$ cat src/rtl/ddr2_read_engine.sv
// Purpose: issue credit-limited DDR2 MIG read commands and buffer the returned beats.
// Latency: rd_data_valid to dout_valid is 1 cycle with an empty buffer; first command 1 cycle after accept.
// Backpressure: dout_ready stalls the output; command issue stops when credits or app_af_afull run out.
//
// Ports:
//   clk0, rst0_n             - clock, asynchronous active-low reset
//   phy_init_done            - MIG calibration complete; gates req_ready
//   req_valid/req_ready      - request handshake; req_addr = start column, req_len = command count
//   app_af_*                 - MIG address FIFO write port (cmd 3'b001 = read)
//   rd_data_valid/_fifo_out  - MIG read return (cannot be back-pressured)
//   dout_valid/ready/data    - output stream; dout_last flags the final beat of the request
//   busy, done, rd_err       - status: request in progress, completion pulse, sticky overflow/stray error

// Generic first-word-fall-through FIFO. DEPTH must be a power of two so the
// pointers wrap naturally.
module ddr2_read_fifo #(
  parameter int WIDTH = 128,
  parameter int DEPTH = 16
) (
  input  logic                     clk0,
  input  logic                     rst0_n,
  input  logic                     push,
  input  logic [WIDTH-1:0]         push_dat,
  input  logic                     pop,
  output logic [WIDTH-1:0]         pop_dat,
  output logic [$clog2(DEPTH):0]   count,
  output logic                     full,
  output logic                     empty
);
  localparam int AW = $clog2(DEPTH);
  localparam logic [AW:0] FULL_CNT = (AW+1)'(DEPTH);

  logic [WIDTH-1:0] mem [DEPTH];
  logic [AW-1:0]    wr_ptr;
  logic [AW-1:0]    rd_ptr;
  logic             do_push;
  logic             do_pop;

  assign full    = (count == FULL_CNT);
  assign empty   = (count == '0);
  assign do_push = push && !full;
  assign do_pop  = pop && !empty;
  // Forced to zero when empty so the output bus is clean out of reset.
  assign pop_dat = empty ? '0 : mem[rd_ptr];

  always_ff @(posedge clk0) begin
    if (do_push) mem[wr_ptr] <= push_dat;
  end

  always_ff @(posedge clk0 or negedge rst0_n) begin
    if (!rst0_n) begin
      wr_ptr <= '0;
      rd_ptr <= '0;
      count  <= '0;
    end else begin
      if (do_push) wr_ptr <= wr_ptr + 1'b1;
      if (do_pop)  rd_ptr <= rd_ptr + 1'b1;
      case ({do_push, do_pop})
        2'b10:   count <= count + 1'b1;
        2'b01:   count <= count - 1'b1;
        default: ;
      endcase
    end
  end
endmodule

module ddr2_read_engine #(
  parameter int APPDATA_WIDTH = 128,
  parameter int BEATS_PER_CMD = 2,
  parameter int ADDR_STEP     = 4,
  parameter int FIFO_DEPTH    = 16,   // power of two, >= 2*BEATS_PER_CMD
  parameter int LEN_WIDTH     = 8
) (
  input  logic                     clk0,
  input  logic                     rst0_n,
  input  logic                     phy_init_done,
  input  logic                     req_valid,
  output logic                     req_ready,
  input  logic [30:0]              req_addr,
  input  logic [LEN_WIDTH-1:0]     req_len,
  input  logic                     app_af_afull,
  output logic                     app_af_wren,
  output logic [30:0]              app_af_addr,
  output logic [2:0]               app_af_cmd,
  input  logic                     rd_data_valid,
  input  logic [APPDATA_WIDTH-1:0] rd_data_fifo_out,
  output logic                     dout_valid,
  input  logic                     dout_ready,
  output logic [APPDATA_WIDTH-1:0] dout_data,
  output logic                     dout_last,
  output logic                     busy,
  output logic                     done,
  output logic                     rd_err
);
  localparam int CW = $clog2(FIFO_DEPTH) + 1;
  localparam int BW = LEN_WIDTH + $clog2(BEATS_PER_CMD);

  localparam logic [CW-1:0]        BPC_C     = CW'(BEATS_PER_CMD);
  localparam logic [CW:0]          DEPTH_C   = (CW+1)'(FIFO_DEPTH);
  localparam logic [30:0]          STEP_C    = 31'(ADDR_STEP);
  localparam logic [2:0]           CMD_READ  = 3'b001;
  localparam logic [LEN_WIDTH-1:0] LEN_ONE   = LEN_WIDTH'(1);
  localparam logic [BW-1:0]        BEATS_ONE = BW'(1);

  typedef enum logic [1:0] {S_IDLE, S_ISSUE, S_DRAIN, S_DONE} state_t;

  state_t               state;
  state_t               state_nxt;
  logic [LEN_WIDTH-1:0] cmds_left;
  logic [BW-1:0]        beats_left;
  logic [30:0]          cur_addr;
  logic [30:0]          issue_addr;
  logic [CW-1:0]        pending;
  logic [CW-1:0]        fifo_count;
  logic [CW:0]          committed;
  logic                 fifo_full;
  logic                 fifo_empty;
  logic                 accept;
  logic                 credit_ok;
  logic                 issue;
  logic                 ret_ok;
  logic                 push;
  logic                 pop;

  assign accept = req_valid && req_ready;

  // credits >= BEATS_PER_CMD, rearranged so nothing can underflow.
  assign committed = {1'b0, fifo_count} + {1'b0, pending} + {1'b0, BPC_C};
  assign credit_ok = (committed <= DEPTH_C);

  // A beat is only owed to us while pending is non-zero; anything else is stray.
  assign ret_ok = rd_data_valid && (pending != '0);
  assign push   = ret_ok && !fifo_full;
  assign pop    = dout_valid && dout_ready;

  assign dout_valid = !fifo_empty;
  assign dout_last  = dout_valid && (beats_left == BEATS_ONE);
  assign busy       = (state == S_ISSUE) || (state == S_DRAIN);
  assign done       = (state == S_DONE);

  ddr2_read_fifo #(
    .WIDTH (APPDATA_WIDTH),
    .DEPTH (FIFO_DEPTH)
  ) u_rd_fifo (
    .clk0     (clk0),
    .rst0_n   (rst0_n),
    .push     (push),
    .push_dat (rd_data_fifo_out),
    .pop      (pop),
    .pop_dat  (dout_data),
    .count    (fifo_count),
    .full     (fifo_full),
    .empty    (fifo_empty)
  );

  // The first command is decided in the accept cycle itself (using req_addr
  // directly) so app_af_wren can rise one cycle after the handshake.
  always_comb begin
    state_nxt  = state;
    issue      = 1'b0;
    issue_addr = cur_addr;
    case (state)
      S_IDLE: begin
        if (accept) begin
          issue_addr = req_addr;
          if (req_len == '0) begin
            state_nxt = S_DONE;
          end else begin
            issue     = !app_af_afull && credit_ok;
            state_nxt = (issue && (req_len == LEN_ONE)) ? S_DRAIN : S_ISSUE;
          end
        end
      end
      S_ISSUE: begin
        issue = (cmds_left != '0) && !app_af_afull && credit_ok;
        if (issue && (cmds_left == LEN_ONE)) state_nxt = S_DRAIN;
      end
      S_DRAIN: begin
        // Leave on the last-beat pop so done lands the very next cycle.
        if ((beats_left == '0) || (pop && (beats_left == BEATS_ONE))) state_nxt = S_DONE;
      end
      S_DONE:  state_nxt = S_IDLE;
      default: state_nxt = S_IDLE;
    endcase
  end

  always_ff @(posedge clk0 or negedge rst0_n) begin
    if (!rst0_n) begin
      state       <= S_IDLE;
      req_ready   <= 1'b0;
      cmds_left   <= '0;
      beats_left  <= '0;
      cur_addr    <= '0;
      pending     <= '0;
      app_af_wren <= 1'b0;
      app_af_addr <= '0;
      app_af_cmd  <= '0;
      rd_err      <= 1'b0;
    end else begin
      state       <= state_nxt;
      req_ready   <= phy_init_done && (state_nxt == S_IDLE);
      app_af_wren <= issue;
      if (issue) begin
        app_af_addr <= issue_addr;
        app_af_cmd  <= CMD_READ;
      end

      // Address wraps modulo 2^31 by virtue of the 31-bit register.
      if (issue)       cur_addr <= issue_addr + STEP_C;
      else if (accept) cur_addr <= req_addr;

      if (accept)     cmds_left <= req_len - LEN_WIDTH'(issue);
      else if (issue) cmds_left <= cmds_left - LEN_ONE;

      if (accept)
        beats_left <= BW'(req_len) * BW'(BEATS_PER_CMD);
      else if (pop && (beats_left != '0))
        beats_left <= beats_left - BEATS_ONE;

      pending <= pending + (issue ? BPC_C : '0) - (ret_ok ? CW'(1) : '0);

      if (rd_data_valid && ((pending == '0) || fifo_full)) rd_err <= 1'b1;
    end
  end
endmodule

$ cat config.mk
export PLATFORM = ihp-sg13g2
export DESIGN_NAME = ddr2_read_engine
export DESIGN_NICKNAME = d
export VERILOG_FILES = /design/src/rtl/ddr2_read_engine.sv
export SDC_FILE = /design/constraint.sdc
export NUM_CORES = 2
export LEC_CHECK = 0
export ABC_AREA = 0
export BUFFER_PORTS_ARGS = -buffer_cell sg13g2_buf_2
export CORE_MARGIN = 30
export CORE_UTILIZATION = 66
export CTS_BUF_LIST = sg13g2_buf_16
export DETAILED_ROUTE_END_ITERATION = 8
export GPL_ROUTABILITY_DRIVEN = 0
export PLACE_DENSITY_LB_ADDON = 0.3
export SETUP_SLACK_MARGIN = 0.3
export SKIP_CTS_REPAIR_TIMING = 1
export SLEW_MARGIN = 15
export SYNTH_ARGS = -nofsm -noshare
export SYNTH_HDL_FRONTEND = slang
export SYNTH_SLANG_ARGS = --single-unit
$ cat constraint.sdc
create_clock -name clk0 -period 3.3 [get_ports clk0]
set_input_delay 0 -clock clk0 [delete_from_list [all_inputs] [get_ports clk0]]
set_output_delay 0 -clock clk0 [all_outputs]
set_load 0.01 [all_outputs]
==> results.toml <==
[clocking]
cts.sinks = 2151
htreeDepth = 6
clk-insertion-delay-late_ps = 460
cts.clk_slew.worst_paths_ps = 30
cts_buffer_depth = 4
clock-root-buffer = "buf_16"
cts_made_buffers = 350
cts_tree = "done"

[critical_path]
regToRegEndpoint = "cur_addr[23]$_DFF_PN0_"
end_kind = "flop"
path_class = "reg2reg"
crit_path_start_kind = "flop"
r2r.worst_path.cells = 13
crit_arrival_ps = 3130
crit_fanout = 8
r2r-start = "u_rd_fifo.count[1]$_DFFE_PN0P_"
cp.required_ps = 3640
reg2reg_slack_ps = 510

[synthesis]
synth-xor-area-share = 0.00315
yosys.area.top_type_share = 0.571
synthCells = 6477
synthSimpleGateAreaFrac = 0.0249
synth-compound-area-share = 0.0110
yosys.area.top_type = "dfrbpq_1"
synth-warning-count = 1
synth_comb_area_leader = "multiplexers"
synth_most_common_cell = "dfrbpq_1"
syn_avg_cell_area_um2 = 28.5
synth_ff_type = "dfrbpq_1"
synthTopCellsByArea = "dfrbpq_1 (57%), mux2_1 (21%), mux4_1 (13%)"
yosys-top-cells-count = "dfrbpq_1 (2151), mux2_1 (2088), mux4_1 (640), buf_1 (485), buf_8 (151)"
synth_seq_area_share = 0.571
syn_area_um2 = 184000
synthMuxAreaShare = 0.338
synth_cell_types = 39
ys_ff_latch = 2151

[final_layout]
area_growth_pct = 20.4
n_fill_cell = 8669
seq_area_um2 = 105000
utilization = 0.800
multi_input_area_um2 = 69500
drive_above_1_share = 0.0912
nNetsFinal = 9794

[timing]
rsz0062_at_grt = "no"
min_period_ps = 2790
min_period_over_period = 0.846
slew_violations = 0
tns_ps = 0
finalHoldViolCount = 0
worst_pin_slew_ps = 951
drv_fanout = 1
fin_skew_ps = 21.2
fmax_ghz = 0.358
slew_headroom = 0.621
setup_viol = 0

[status]
status = "complete, but fails checks"
violations = "max-fanout violations"

[floorplan]
rows = 139
chipHeight_um = 589
die_area_um2 = 347000
taps = 0
start_util = 0.665
num_io_pins = 343
die_x_um = 589
core_um2 = 277000

[grt]
overflow = 0
grt_pass1_vias = 65000
grt_usage = 0.129
antenna_found_initial = 6
grt_max_degree = 17
grt_pass1_wl_mm = 528

[min_path]
hold_class = "in2reg"
min_from = "rd_data_fifo_out[7]"
min_to = "u_rd_fifo.mem[1][7]$_DFFE_PP_"
hold_depth = 3

[route]
wl_per_cell_um = 37.8
antenna_left = 0
firstDrtPassIters = 7
dr_wl_metal3_mm = 158
dr_total_vias = 61400
drtIter0Drc = 3628
metal2_length_mm = 197
drc = 0
wl_metal4_mm = 9.95
vias_per_cell = 6.36
wirelength_mm = 365

[power_and_ir_drop]
power_per_cell_area_nw_per_um2 = 515
p_leak_nw = 5500
vdd_drop_max_v = 0.0106

[placement]
dp_hpwl_mm = 262
port_buffers = 340

[job]
cap_violations = 0
## routing by layer
layer | track usage | share of wire
Metal2 | 0.318 | 0.54
Metal3 | 0.206 | 0.43
Metal4 | 0.00250 | 0.027
Metal5 | 0 | 0.00051
## cells by family after synthesis
| kind of cell | Yosys count |
|---|---|
| buffers and inverters | 851 |
| AND/OR/NAND/NOR | 507 |
| flip-flops | 2151 |
| XOR/XNOR | 40 |
| multiplexers | 2728 |
| other | 2 |
| AO/OA/AOI/OAI | 198 |
## how the worst max path moves through the flow
stage                                         from                         endpoint  slack, ps  cells after the start
floorplan                      req_ready$_DFF_PN0_           cur_addr[23]$_DFF_PN0_       1590                     14
global placement    u_rd_fifo.count[0]$_DFFE_PN0P_  u_rd_fifo.mem[7][109]$_DFFE_PP_        610                     11
detailed placement  u_rd_fifo.count[0]$_DFFE_PN0P_   u_rd_fifo.mem[7][98]$_DFFE_PP_        510                     11
CTS                 u_rd_fifo.count[0]$_DFFE_PN0P_                   dout_data[113]        450                      8
global route        u_rd_fifo.count[0]$_DFFE_PN0P_                    dout_data[19]        290                      8
finish              u_rd_fifo.count[1]$_DFFE_PN0P_           cur_addr[23]$_DFF_PN0_        510                     13
## worst max-delay path, cell delays in order (launching register included)
cell and delay [ps]:
dfrbpq_1 250, buf_1 180, nand4_1 240, o21ai_1 150, nand3_1 150, a221oi_1 310
nor3_2 120, nand2_2 110, inv_4 60, buf_1 160, buf_1 180, buf_1 170
a221oi_1 180, dlygate4sd3_1 410
## registers in the layout (all words and copies together), names as in the netlist
signal and flops:
u_rd_fifo.mem 2048, app_af_addr 31, cur_addr 31, beats_left 9
cmds_left 8, pending 5, u_rd_fifo.count 5, u_rd_fifo.rd_ptr 4
u_rd_fifo.wr_ptr 4, state 2, app_af_cmd 1, app_af_wren 1
rd_err 1, req_ready 1
## through the flow
stage | setup WS [ps] | power (W) | hold WS (ps) | instance area, um2 | instances
3_3_place_gp | 614 | 0.0873 | 176 | 201000 | 9054
6_report | 507 | 0.114 | 132 | 222000 | 9659
4_1_cts | 451 | 0.114 | -406 | 219000 | 9444
2_1_floorplan | 1590 | 0.0797 | 86.2 | 199000 | 8525
3_5_place_dp | 511 | 0.0884 | 170 | 201000 | 9054
5_1_grt | 290 | 0.118 | -6.85 | 222000 | 9658
## where the power goes
group	internal, W	total (W)	switching, W
clock network	0.0171	0.0254	0.00824
registers	0.0522	0.0570	0.00474
logic	0.0193	0.0319	0.0126
total	0.0887	0.114	0.0256
## layout make-up
class | instances | share of cell area
Inverter | 42 | 0.00108
Sequential cell | 2151 | 0.475
Timing Repair Buffer | 1552 | 0.0650
Antenna cell | 1 | 0.0000245
Clock inverter | 1 | 0.0000245
Clock buffer | 389 | 0.0795
Tie cell | 2050 | 0.0670
Multi-Input combinational cell | 3473 | 0.313
## layout by cell type (no fill, tap or decap), types with 3 or more instances in the layout
| cell type | instances |
|---|---|
| nand2b_1 | 19 |
| nor4_2 | 6 |
| xnor2_1 | 29 |
| and3_1 | 10 |
| and2_1 | 149 |
| a21oi_1 | 67 |
| dlygate4sd3_1 | 214 |
| xor2_1 | 11 |
| buf_4 | 27 |
| nand4_1 | 21 |
| nor4_1 | 13 |
| a22oi_1 | 15 |
| a21oi_2 | 3 |
| buf_1 | 871 |
| or3_1 | 3 |
| tiehi | 2048 |
| and4_1 | 5 |
| buf_8 | 16 |
| nor2b_1 | 11 |
| mux2_1 | 2088 |
| nor3_1 | 25 |
| nor2_1 | 79 |
| buf_16 | 389 |
| o21ai_1 | 74 |
| nor2_2 | 5 |
| nand3_1 | 54 |
| mux4_1 | 640 |
| or2_1 | 6 |
| a221oi_1 | 27 |
| nand2_1 | 85 |
| nand2_2 | 4 |
| nor3_2 | 5 |
| buf_2 | 424 |
| inv_1 | 41 |
| nand3b_1 | 5 |
| dfrbpq_1 | 2151 |
| a21o_1 | 12 |
Power figures use the tool's default switching activity.
